[config.mk]
export PLATFORM = asap7
export DESIGN_NAME = ha_array_accumulator
export DESIGN_NICKNAME = d
export VERILOG_FILES = /design/src/rtl/ha_array_pkg.sv /design/src/rtl/ha_array_accumulator_row.sv /design/src/rtl/ha_array_accumulator.sv
export SDC_FILE = /design/constraint.sdc
export NUM_CORES = 1
export LEC_CHECK = 0
export BUFFER_PORTS_ARGS = -buffer_cell BUFx4_ASAP7_75t_R
export CAP_MARGIN = 40
export CORE_ASPECT_RATIO = 0.6
export CORE_MARGIN = 2.5
export CORE_UTILIZATION = 53
export CORNER = TC
export CTS_BUF_LIST = BUFx4_ASAP7_75t_R BUFx8_ASAP7_75t_R
export DETAILED_ROUTE_END_ITERATION = 6
export GPL_ROUTABILITY_DRIVEN = 0
export PLACE_DENSITY = 0.92
export SYNTH_ARGS = -nofsm -noshare
export SYNTH_HDL_FRONTEND = slang
export SYNTH_SLANG_ARGS = --single-unit
[constraint.sdc]
# times in ps, capacitances in fF
create_clock -name clk -period 580 [get_ports clk]
set_clock_uncertainty 15 [all_clocks]
set_input_delay 87 -clock clk [delete_from_list [all_inputs] [get_ports clk]]
set_output_delay 87 -clock clk [all_outputs]
set_load 3 [all_outputs]
[src/rtl/ha_array_pkg.sv]
// Shared widths, FSM states and row-weighting constants for the ha_array accumulator.
package ha_array_pkg;

  localparam int unsigned NUM_ROWS = 4;
  localparam int unsigned T_W      = 9;
  localparam int unsigned B_W      = 7;
  localparam int unsigned P_W      = 16;
  localparam int unsigned ROW_W    = 10;
  localparam int unsigned ACC_W    = 17;
  localparam int unsigned CNT_W    = $clog2(NUM_ROWS);

  // b bits sit two positions above t bits; consecutive rows are 4x apart.
  localparam int unsigned B_OFS     = 2;
  localparam int unsigned ROW_SHIFT = 2;

  typedef enum logic [1:0] {
    StIdle = 2'd0,
    StAcc  = 2'd1,
    StDone = 2'd2
  } state_e;

endpackage

[src/rtl/ha_array_accumulator_row.sv]
// Combinational value of one half-adder row pair: t + (b << 2).
module ha_row_value
  import ha_array_pkg::*;
(
  input  logic [T_W-1:0]   t_i,
  input  logic [B_W-1:0]   b_i,
  output logic [ROW_W-1:0] row_o
);

  assign row_o = ROW_W'(t_i) + (ROW_W'(b_i) << B_OFS);

endmodule

[src/rtl/ha_array_accumulator.sv]
// Sequential Horner reduction of four ha_array row pairs into a 16-bit product,
// one row per cycle from the most significant row down.
module ha_array_accumulator
  import ha_array_pkg::*;
(
  input  logic           clk,
  input  logic           rst,
  input  logic           in_valid,
  output logic           in_ready,
  input  logic [T_W-1:0] ha_array_0_t,
  input  logic [T_W-1:0] ha_array_1_t,
  input  logic [T_W-1:0] ha_array_2_t,
  input  logic [T_W-1:0] ha_array_3_t,
  input  logic [B_W-1:0] ha_array_0_b,
  input  logic [B_W-1:0] ha_array_1_b,
  input  logic [B_W-1:0] ha_array_2_b,
  input  logic [B_W-1:0] ha_array_3_b,
  output logic           out_valid,
  input  logic           out_ready,
  output logic [P_W-1:0] out_product,
  output logic           out_ovf
);

  state_e                         state_q, state_d;
  logic [ACC_W-1:0]               acc_q, acc_d;
  logic [CNT_W-1:0]               cnt_q, cnt_d;
  logic [NUM_ROWS-1:0][T_W-1:0]   t_q, t_d;
  logic [NUM_ROWS-1:0][B_W-1:0]   b_q, b_d;
  logic [NUM_ROWS-1:0][T_W-1:0]   t_in;
  logic [NUM_ROWS-1:0][B_W-1:0]   b_in;
  logic [ROW_W-1:0]               row_val;
  logic                           load;

  assign t_in = {ha_array_3_t, ha_array_2_t, ha_array_1_t, ha_array_0_t};
  assign b_in = {ha_array_3_b, ha_array_2_b, ha_array_1_b, ha_array_0_b};

  ha_row_value u_row_value (
    .t_i   (t_q[cnt_q]),
    .b_i   (b_q[cnt_q]),
    .row_o (row_val)
  );

  always_comb begin
    state_d   = state_q;
    acc_d     = acc_q;
    cnt_d     = cnt_q;
    t_d       = t_q;
    b_d       = b_q;
    in_ready  = 1'b0;
    out_valid = 1'b0;
    load      = 1'b0;

    case (state_q)
      StIdle: begin
        in_ready = 1'b1;
        load     = in_valid;
      end
      StAcc: begin
        acc_d = (acc_q << ROW_SHIFT) + ACC_W'(row_val);
        cnt_d = cnt_q - CNT_W'(1);
        if (cnt_q == '0) state_d = StDone;
      end
      StDone: begin
        out_valid = 1'b1;
        // Result and new row set may change hands on the same edge.
        in_ready  = out_ready;
        if (out_ready) begin
          if (in_valid) load = 1'b1;
          else          state_d = StIdle;
        end
      end
      default: state_d = StIdle;
    endcase

    if (load) begin
      t_d     = t_in;
      b_d     = b_in;
      acc_d   = '0;
      cnt_d   = CNT_W'(NUM_ROWS - 1);
      state_d = StAcc;
    end
  end

  always_ff @(posedge clk or posedge rst) begin
    if (rst) begin
      state_q <= StIdle;
      acc_q   <= '0;
      cnt_q   <= '0;
      t_q     <= '0;
      b_q     <= '0;
    end else begin
      state_q <= state_d;
      acc_q   <= acc_d;
      cnt_q   <= cnt_d;
      t_q     <= t_d;
      b_q     <= b_d;
    end
  end

  assign out_product = acc_q[P_W-1:0];
  assign out_ovf     = acc_q[P_W];

endmodule

[Word level (Yosys, flattened, before mapping)]
Cells that the tools add are included.
Cells by class
  add/sub/neg operators: 3
  order comparisons: 1
  eq/ne operators: 6
  mux-type cells: 18
  reductions and logical operators: 4
Operator list (number)
  $mux 17: 2
  $bmux 9 s2: 1
  $add 17x10->17: 1
  $bmux 7 s2: 1
  $mux 2: 6
  $add 9x9->10: 1
  $mux 9: 1
  $ne 3x3->1 const B: 3
  $mux 7: 1
  $pmux 2 s3: 1
  $logic_not 2->1: 2
  $pmux 1 s2: 2
  $reduce_and 4->1: 1
  $lt 2x3->1 const B: 1
  $mux 1: 3
  $eq 2x1->1 const B: 1
  $eq 2x2->1 const B: 1
  $ne 2x2->1 const B: 1
  $reduce_bool 2->1: 1
  $sub 2x1->2 const B: 1
Word-level totals
  register bits after elaboration: 85
  input port bits: 68
  output and inout port bits: 19
  word-level logic and storage cells: 43

[Longest topological paths before layout]
Gate-level depths: netlist of run 1.
  depth after elaboration: 6
  depth in mapped cells: 14

[Modules after synthesis]
Synthesis of run 1 repeated with hierarchy kept, for this count alone.
Second synthesis, totals
  cells, all modules: 552
  area total of the unflattened synthesis: 75.452 um^2
Modules (own cells, without submodules)
  ha_array_accumulator: times used 1, cells each 507, area each 70.334 um^2
  ha_row_value: times used 1, cells each 45, area each 5.118 um^2

[Worst setup path after synthesis of run 1]
No wires, ideal clock.
  kind: reg-to-reg
  start point: register cnt_q[0]
  end point: register acc_q[16]
  setup time: 26.6 ps
  arrival time: 538.1 ps
  required time: 538.4 ps
  path slack: 0.3 ps
  cell stages (with the launch flop): 14
  buffers on the path: 3
  clock period less this slack: 579.7 ps
  path through: DFFASRHQNx1 > BUFx2 > BUFx2 > BUFx2 > OA211x2 > AO21x1 > FAx1 > FAx1 > INVx1 > AO221x2 > AO221x1 > OA211x2 > OR5x1 > NAND3x1
On the way
  longest elaborated chain between the ends: 6
  elaborated cells on any way between the ends: 8
Ends and longest elaborated chain
  from (decl): line ha_array_accumulator.sv:26  | logic [CNT_W-1:0] cnt_q, cnt_d;
  from (signal assigned): line ha_array_accumulator.sv:94  | cnt_q <= cnt_d;
  $bmux 9 s2 or $bmux 7 s2 (tied branches): line ha_array_accumulator.sv:38, ha_array_accumulator.sv:39
  $mux 9 (not written as such) or $mux 7 (tied branches): line ha_array_accumulator.sv:38, ha_array_accumulator.sv:39
  $add 9x9->10 *: line ha_array_accumulator_row.sv:10  | assign row_o = ROW_W'(t_i) + (ROW_W'(b_i) << B_OFS);
  $add 17x10->17 *: line ha_array_accumulator.sv:59  | acc_d = (acc_q << ROW_SHIFT) + ACC_W'(row_val);
  $mux 17 *: line ha_array_accumulator.sv:53  | case (state_q)
  $mux 17 *: line ha_array_accumulator.sv:75  | if (load) begin
  to (signal assigned): line ha_array_accumulator.sv:87  | acc_q <= '0;
  to (signal assigned): line ha_array_accumulator.sv:93  | acc_q <= acc_d;
  to (decl): line ha_array_accumulator.sv:25  | logic [ACC_W-1:0] acc_q, acc_d;
Mark *: on every way between the ends. The rest lies on a longest branch, timed or not. The select of a mux whose other input is x is not followed.
A chain may end at the register's enable or synchronous reset.

[Final worst setup path of run 1]
Same ends and word-level chain as after synthesis.

==> metrics.md, run 1 <==
| Metric | Value |
|---|---|
| M4 WL | `307 um` |
| Initial Util | `54.7%` |
| Worst slew pin tran | `220 ps` |
| Wl on M2 | `562 um` |
| Fin. max-slew vios | `0` |
| Worst skew pair latency | `65 ps` |
| Crit path capture type | `register` |
| Root buffer cell | `BUFx4` |
| Sequential-to-total area share from yosys stat | `46.3%` |
| Post-route ant nets | `0` |
| Warning count from the yosys run | `1` |
| Die X | `19.8 um` |
| Hold_buf cts | `0` |
| CTS tree | `built` |
| Setup violation total in the final timing report | `0` |
| Total core area | `127 um2` |
| Post-synthesis simple-gate area fraction | `17.9%` |
| DIE AREA | `275 um2` |
| Clk slew on worst S/H paths | `28 ps` |
| Crit path kind | `register to register` |
| Layout fillers | `585` |
| Ranking of synthesized cells by area | `DFFASRHQNx1, OA21x2, NAND2x1` |
| CP max stage cell | `FAx1` |
| Most common cell in the synthesized netlist | `DFFASRHQNx1` |
| Max cap viols | `0` |
| H-tree levels | `3` |
| Top FF cell, synth | `DFFASRHQNx1` |
| Adder-cell share of the synthesized area | `2.91%` |
| Hold Crit Class | `input pin to register` |
| GR Util M4 | `3.62%` |
| Share of the synthesized area in the top cell type | `46.3%` |
| Drt total wl | `1630 um` |
| First-pass GRT wire length | `2440 um` |
| Tcrit/Tclk final | `98.1%` |
| DR vias | `5093` |
| Final Hold Viols | `0` |
| Avg Inst Size Synth | `0.142 um2` |
| Pin count of the biggest net entering global routing | `112` |
| GR Layer Usage M2 | `17.4%` |
| Largest family of logic cells by synthesized area | `compound AO/OA/AOI/OAI gates` |
| CTS Buf Count | `9` |
| PortBufs | `86` |
| Number of I/O pins | `87` |
| 1st-iter DRT viols | `190` |
| M3 Usage GRT | `11.5%` |
| Buf+Inv Stages, Crit Path | `3` |
| Synth cell count leaders | `DFFASRHQNx1, OA21x2, INVx1, NAND2x1, AO21x1` |
| Mapped Area | `69.7 um2` |
| Final Critical Period | `569 ps` |
| WHS | `32.5 ps` |
| CP startpoint kind | `register` |
| Vias per cell | `7.03` |
| # diodes | `0` |
| Die H | `13.9 um` |
| Compound-Gate Fraction of Synth Area | `22.9%` |
| Critical Path AT | `602 ps` |
| Synth Instances | `489` |
| Post-synth cell types | `30` |
| Hpwl dp | `1230 um` |
| Clk buf depth | `2` |
| Nets | `731` |
| Status | `finished clean` |
| Detailed-route DRC error count | `0` |
| Total grt overflow | `0` |
| Top delay family on crit path | `compound AO/OA/AOI/OAI gates` |
| Layer with the highest usage | `M2` |
| Number of core rows | `32` |
| Largest area contributor in the netlist | `DFFASRHQNx1` |
| Async set or reset register ratio after synthesis | `100%` |
| Critical Path Fanout Max | `22` |
| Synth Register Bits | `85` |
| Largest stage delay, worst path | `70 ps` |
| Layout cell share with drive strength beyond 1 | `41.1%` |
| Critical-path cell list | `BUFx6f, BUFx6f, NAND2x1, OA211x2, AO21x1, FAx1, OR2x2, FAx1, INVx1, AO221x2, AO221x1, OA211x2, OR5x1, NAND3x1` |
| WL/cell | `2.25 um` |
| Clock Sink Count | `85` |
| First-pass detailed-route iteration total | `4` |
| Slew headroom | `31.2%` |
| Vias in the first global route | `4447` |
| Critical path required time | `612 ps` |
| Routed wl M3 | `699 um` |
| Gr usage total | `6.96%` |
| Xor-xnor portion of the synthesized cell area | `3.10%` |
| F_max | `1760 MHz` |
| P&R area growth vs syn | `22.4%` |
==> cells in the final DEF (no fill, tap or decap), types with 2 or more instances in the layout <==
cell,n
AND2x2,9
AND3x1,9
AO21x1,46
AO31x2,3
AO32x1,5
BUFx3,11
BUFx4,96
BUFx6f,6
BUFx8,3
DFFASRHQNx1,85
FAx1,8
INVx1,55
INVx3,3
MAJx2,3
NAND2x1,56
NAND3x1,2
NOR2x1,17
OA211x2,19
OA21x2,68
OAI21x1,3
OAI22x1,2
OR2x2,38
OR3x1,5
OR5x1,3
TIEHIx1,85
XNOR2x1,5
XNOR2x2,4
XOR2x2,4
==> worst register-to-register path: stages, from the launching register on <==
cell	delay [ps]
DFFASRHQNx1	62
BUFx6f	32
BUFx6f	30
NAND2x1	11
OA211x2	36
AO21x1	26
FAx1	71
OR2x2	34
FAx1	30
INVx1	25
AO221x2	41
AO221x1	29
OA211x2	43
OR5x1	53
NAND3x1	15
==> worst paths after layout <==
kind,from,to,slack [ps],cells past startpoint
min,ha_array_2_b[5],b_q[19],33,2
max,cnt_q[0],acc_q[16],11,14
min in group asynchronous,rst,b_q[21],36,3
min reg2reg,acc_q[14],acc_q[14],42,1
max reg2reg,cnt_q[0],acc_q[16],11,14
max in group asynchronous,rst,t_q[13],440,3
==> through the flow <==
stage                     setup slack [ps]  instances  instance area (um2)  utilization (%)  setup TNS, ps
after floorplan                      0.339        573                 73.3                -              0
after global placement                14.3        703                 83.0             65.2              0
after detailed placement             -1.81        703                 83.0             65.2          -1.81
after CTS                             1.10        720                 84.9             66.6              0
after global routing                -0.344        724                 85.3             66.9         -0.344
final                                 10.8        724                 85.3             66.9              0
==> state kept, by name, indices dropped and copies added (netlist names) <==
name     flops
b_q         28
state_q      2
acc_q       17
cnt_q        2
t_q         36
==> cells by family (layout without fill, tap and decap cells) <==
kind of cell               count (synthesis)  in the layout
xor gates and xnor gates                  13             13
DFF                                       85             85
buffers and inverters                     88            175
and+or+nand+nor                          140            140
AOI/OAI and AO/OA                        151            151
adders and majority gates                 11             11
other                                      1             85
==> timing repair <==
action / 4_1_cts / 5_1_grt
endpoints found under the setup margin: 2 / 3
pin swaps: 1 / 3
setup buffers: 1 / 4
resized for setup: 0 / 2
==> metal layers <==
layer | part of all wire (%) | vias up
M7 | 0 | -
M5 | 3.6 | 0
M4 | 19 | 50
M2 | 34 | 2787
M6 | 0 | 0
M1 | - | 1827
M3 | 43 | 429
==> final cells by class <==
class	count	area [um2]	share of cell area (%)
Clock buffer	13	1.55	1.81
Clock inverter	3	0.219	0.256
Inverter	56	2.46	2.89
Multi-Input combinational cell	315	32.6	38.3
Sequential cell	85	32.2	37.8
Tap cell	64	1.87	2.19
Tie cell	85	3.72	4.36
Timing Repair Buffer	103	10.6	12.4
Power of run 1 is not shown: default switching activity piles up to over one toggle a cycle in this logic, so the estimate is an artifact.
==> run 2, diff against run 1 <==
Settings changed: CORE_ASPECT_RATIO 0.6 to 0.7.
==> metrics.md, run 2 (same netlist as run 1, synthesis figures left out) <==
| Metric | Value |
|---|---|
| Status | `finished clean` |
| Hold Crit Class | `input pin to register` |
| Hold_buf cts | `0 (unchanged)` |
| Critical-path cell list | `BUFx6f, BUFx6f, NOR2x1, AO21x1, AO21x1, FAx1, OR2x2, FAx1, INVx1, AO221x2, AO221x1, OA211x2, OR5x1, NAND3x1` |
| H-tree levels | `3 (unchanged)` |
| P&R area growth vs syn | `22.5% (about the same)` |
| Clock Sink Count | `85 (unchanged)` |
| CTS tree | `built` |
| Post-route ant nets | `0 (unchanged)` |
| PortBufs | `86 (unchanged)` |
| CP max stage cell | `FAx1` |
| Cells resized by post-CTS repair | `0 (unchanged)` |
| Top Registers | `t_q (36), b_q (28), acc_q (17)` |
| Clk buf depth | `2 (unchanged)` |
| Largest stage delay, worst path | `73 ps (+3 ps)` |
| Max cap viols | `0 (unchanged)` |
| F_max | `1780 MHz (+1.1%)` |
| Total grt overflow | `0 (unchanged)` |
| Largest register FFs | `36 (unchanged)` |
| Root buffer cell | `BUFx4` |
| Final Hold Viols | `0 (unchanged)` |
| Die X | `18.7 um (-5.5%)` |
| First-pass GRT wire length | `2400 um (-1.7%)` |
| Gr usage total | `6.86% (-0.10 points)` |
| Drt total wl | `1540 um (-5.6%)` |
| Leading cell type in the layout, fill and taps excluded | `BUFx4` |
| Setup violation total in the final timing report | `0 (unchanged)` |
| Tcrit/Tclk final | `97.1% (-1.0 points)` |
| CP startpoint kind | `register` |
| CTS Buf Count | `9 (unchanged)` |
| Hpwl dp | `1190 um (-2.8%)` |
| Worst slew pin tran | `196 ps (-24.4 ps)` |
| Most frequent cells in the layout | `BUFx4, DFFASRHQNx1, TIEHIx1` |
| RSZ-0062 raised after global routing | `false` |
| Critical Path Fanout Max | `17 (-23%)` |
| Pin count of the biggest net entering global routing | `80 (-29%)` |
| Fin. max-slew vios | `0 (unchanged)` |
| 1st-iter DRT viols | `131 (-31%)` |
| Crit path kind | `register to register` |
| Final Critical Period | `563 ps (-5.92 ps)` |
| Initial Util | `55.5% (+0.85 points)` |
| DIE AREA | `273 um2 (-0.71%)` |
| Critical path required time | `613 ps (about the same)` |
| Clk slew on worst S/H paths | `26 ps (about the same)` |
| Critical Path AT | `596 ps (-5 ps)` |
| # diodes | `0 (unchanged)` |
| Crit path capture type | `register` |
| Vias per cell | `6.79 (-3.5%)` |
| WHS | `32.4 ps (-0.0962 ps)` |
| Number of I/O pins | `87 (unchanged)` |
| Worst skew pair latency | `66 ps (about the same)` |
| Most flop-heavy register | `t_q` |
| Detailed-route DRC error count | `0 (unchanged)` |
| WL/cell | `2.11 um (-6.4%)` |
| Number of cells on the worst reg-to-reg path | `14 (unchanged)` |
| Nets | `733 (+0.27%)` |
| Vias in the first global route | `4609 (+3.6%)` |
| WHS Path Cells | `2 (unchanged)` |
| Slew headroom | `38.8% (+7.6 points)` |
| Total core area | `125 um2 (-1.5%)` |
| Die H | `14.6 um (+5.1%)` |
| DR vias | `4956 (-2.7%)` |
| First-pass detailed-route iteration total | `4 (unchanged)` |
| Layout cell share with drive strength beyond 1 | `41.2% (+0.18 points)` |
| Number of core rows | `34 (+6.3%)` |
[run 2: changes by cell type in the layout (fill, tap and decap cells not counted), sizes merged]
cell  change
INV       +1
BUF       +1
[run 2: stage by stage]
stage | setup TNS, ps | setup slack (ps) | util (%) | cell area (um2) | cells
4_1_cts | 0 | 6.28 | 67.7 | 84.9 | 725
5_1_grt | 0 | 4.88 | 68.0 | 85.3 | 730
3_5_place_dp | -2.53 | -2.53 | 66.4 | 83.2 | 708
3_3_place_gp | 0 | 10.7 | 66.4 | 83.2 | 708
6_report | 0 | 16.7 | 68.0 | 85.3 | 730
2_1_floorplan | 0 | 0.339 | - | 73.3 | 573
[run 2: cell type report]
cell class | instances | area (um2)
Tap cell | 68 | 1.98
Inverter | 56 | 2.48
Clock inverter | 4 | 0.277
Fill cell | 630 | 40.1
Multi-Input combinational cell | 315 | 32.6
Timing Repair Buffer | 105 | 10.7
Clock buffer | 12 | 1.30
Tie cell | 85 | 3.72
Sequential cell | 85 | 32.2
[run 2: what timing repair did]
action | 4_1_cts | 5_1_grt
endpoints found under the setup margin | 1 | 3
setup buffers | 1 | 5
pin swaps | 0 | 2
hold endpoints to repair | 0 | 0
[run 2: routing by layer]
| metal | global-route usage (%) | up-vias | wire length (um) |
|---|---|---|---|
| M4 | 4.49 | 49 | 246 |
| M1 | - | 1833 | - |
| M2 | 14.9 | 2701 | 529 |
| M3 | 12.4 | 373 | 700 |
| M6 | 0 | 0 | 0 |
| M5 | 2.00 | 0 | 62 |
| M7 | 0 | - | 0 |
[run 2: path summary, 6_finish.rpt]
| kind | to | startpoint | slack (ps) |
|---|---|---|---|
| setup / recovery | acc_q[16] | cnt_q[0] | 17 |
| hold / removal | t_q[9] | ha_array_1_t[0] | 32 |
| setup reg to reg | acc_q[16] | cnt_q[0] | 17 |
| hold reg to reg | acc_q[14] | acc_q[14] | 43 |
| max in group asynchronous | t_q[12] | rst | 380 |
| min in group asynchronous | t_q[16] | rst | 39 |
[run 2: worst max-delay path, delay by kind of cell, from the launching register on]
family,cells,cell delay (ps)
flip-flops,1,71
AND/OR/NAND/NOR,4,116
adder cells (fa/ha/maj),2,104
buffers and inverters,3,78
AO/OA/AOI/OAI,5,159
Power of run 2 is left out for the same reason.
==> run 3, diff against run 2 <==
Settings changed: PLACE_DENSITY 0.92 to default, PLACE_DENSITY_LB_ADDON from default to 0.15.
==> metrics.md, run 3 (same netlist as run 1, synthesis figures left out) <==
| Metric | Value |
|---|---|
| Clk slew on worst S/H paths | `26 ps (about the same)` |
| First-pass GRT wire length | `2470 um (+2.8%)` |
| Max cap viols | `0 (unchanged)` |
| Most frequent cells in the layout | `BUFx4, DFFASRHQNx1, TIEHIx1` |
| CP startpoint kind | `register` |
| Slew headroom | `40.8% (+1.9 points)` |
| DIE AREA | `273 um2 (unchanged)` |
| RSZ-0062 raised after global routing | `false` |
| Hpwl dp | `1210 um (+1.6%)` |
| Number of I/O pins | `87 (unchanged)` |
| Final Hold Viols | `0 (unchanged)` |
| H-tree levels | `3 (unchanged)` |
| Number of cells on the worst reg-to-reg path | `13 (-1)` |
| Nets | `731 (-0.27%)` |
| PortBufs | `86 (unchanged)` |
| 1st-iter DRT viols | `172 (+31%)` |
| Drt total wl | `1600 um (+4.0%)` |
| CTS tree | `built` |
| Post-route ant nets | `0 (unchanged)` |
| Top delay family on crit path | `compound AO/OA/AOI/OAI gates` |
| Crit path capture type | `register` |
| WP depth | `13 (-1)` |
| Vias in the first global route | `4630 (+0.46%)` |
| Inst Count DP | `707 (-0.14%)` |
| Root buffer cell | `BUFx4` |
| Status | `finished clean` |
| Core Util, Final | `68.0% (-0.070 points)` |
| WHS | `20.7 ps (-11.7 ps)` |
| Final Critical Period | `563 ps (-0.281 ps)` |
| Gr usage total | `7.13% (+0.26 points)` |
| End of the critical path | `acc_q[16]` |
| Worst skew pair latency | `66 ps (about the same)` |
| CTS Buf Count | `9 (unchanged)` |
| Worst slew pin tran | `190 ps (-6.18 ps)` |
| F_max | `1780 MHz (about the same)` |
| TNS Setup | `0 ps (unchanged)` |
| Critical path required time | `611 ps (-2 ps)` |
| CP max stage cell | `FAx1` |
| # diodes | `0 (unchanged)` |
| Layout fillers | `693 (+10%)` |
| Total core area | `125 um2 (unchanged)` |
| Critical Path Fanout Max | `22 (+5)` |
| Critical-path cell list | `BUFx6f, NAND2x1, OA211x2, AO21x1, FAx1, OR2x2, FAx1, INVx1, AO221x2, AO221x1, OA211x2, OR5x1, NAND3x1` |
| Critical Path AT | `594 ps (-2 ps)` |
| Total grt overflow | `0 (unchanged)` |
| Fin. max-slew vios | `0 (unchanged)` |
| CP startpoint | `cnt_q[0]` |
| Pin count of the biggest net entering global routing | `102 (+28%)` |
| Hold Crit Class | `input pin to async pin` |
| Detailed-route DRC error count | `0 (unchanged)` |
| Final Instance Count excl. Fillers | `727 (-0.41%)` |
| Crit path kind | `register to register` |
| Largest register FFs | `36 (unchanged)` |
| Die X | `18.7 um (unchanged)` |
| Setup violation total in the final timing report | `0 (unchanged)` |
| P&R area growth vs syn | `22.4%` |
| Most flop-heavy register | `t_q` |
| DR vias | `5001 (+0.91%)` |
| Buf+Inv Stages, Crit Path | `2 (-1)` |
| Tcrit/Tclk final | `97.1% (about the same)` |
| First-pass detailed-route iteration total | `4 (unchanged)` |
| Number of core rows | `34 (unchanged)` |
| WL/cell | `2.20 um (+4.4%)` |
| Initial Util | `55.5% (unchanged)` |
| Clk buf depth | `2 (unchanged)` |
| Top Registers | `t_q (36), b_q (28), acc_q (17)` |
| Wl on M2 | `594 um (+12%)` |
| Layout cell share with drive strength beyond 1 | `41.0% (-0.27 points)` |
| Critical R2R Launch | `cnt_q[0]` |
| Sequential cell area | `32.2 um2 (unchanged)` |
| Largest stage delay, worst path | `73 ps (about the same)` |
| Routed wl M3 | `674 um (-3.7%)` |
| R2r setup slk | `17 ps (about the same)` |
| Clock Sink Count | `85 (unchanged)` |
| RR Endpoint | `acc_q[16]` |
| Multi-input gate area | `32.6 um2 (unchanged)` |
| M4 WL | `240 um (-2.4%)` |
| Leading cell type in the layout, fill and taps excluded | `BUFx4` |
| Die H | `14.6 um (unchanged)` |
| Vias per cell | `6.88 (+1.3%)` |
-- run 3: worst min path at each step --
stage / start / end / slack, ps / cells past startpoint
after floorplan: acc_q[14] / acc_q[14] / 40 / 1
after global placement: acc_q[14] / acc_q[14] / 45 / 1
after detailed placement: acc_q[14] / acc_q[14] / 45 / 1
after CTS: rst / b_q[22] / 20 / 2
after global routing: rst / b_q[22] / 19 / 2
final: rst / b_q[22] / 21 / 2
-- run 3: per-layer routing --
metal	GRT usage [%]	part of all wire [%]
M3	12.0	42
M6	0	0
M5	2.69	5.6
M7	0	0
M2	16.8	37
M4	3.94	15
-- run 3: stage by stage --
step / instance area (um2) / worst slack [ps]
3_5_place_dp: 83.4 / 2.00
4_1_cts: 84.8 / 3.92
5_1_grt: 85.2 / 1.30
2_1_floorplan: 73.3 / 0.339
6_report: 85.2 / 17.0
3_3_place_gp: 82.9 / 18.9
-- run 3: cell type report --
cell class / count / area share [%]
clock inverters: 6 / 0.564
flip-flops and latches: 85 / 37.8
clock buffers: 9 / 1.08
inverters: 56 / 2.91
well taps: 68 / 2.33
tie cells: 85 / 4.36
repair buffers: 103 / 12.7
multi-input cells: 315 / 38.3
-- run 3: timing repair --
action	4_1_cts	5_1_grt
resized for setup	0	1
setup buffers	0	5
endpoints found under the setup margin	0	3
hold buffers	0	0
Power of run 3 is left out for the same reason.
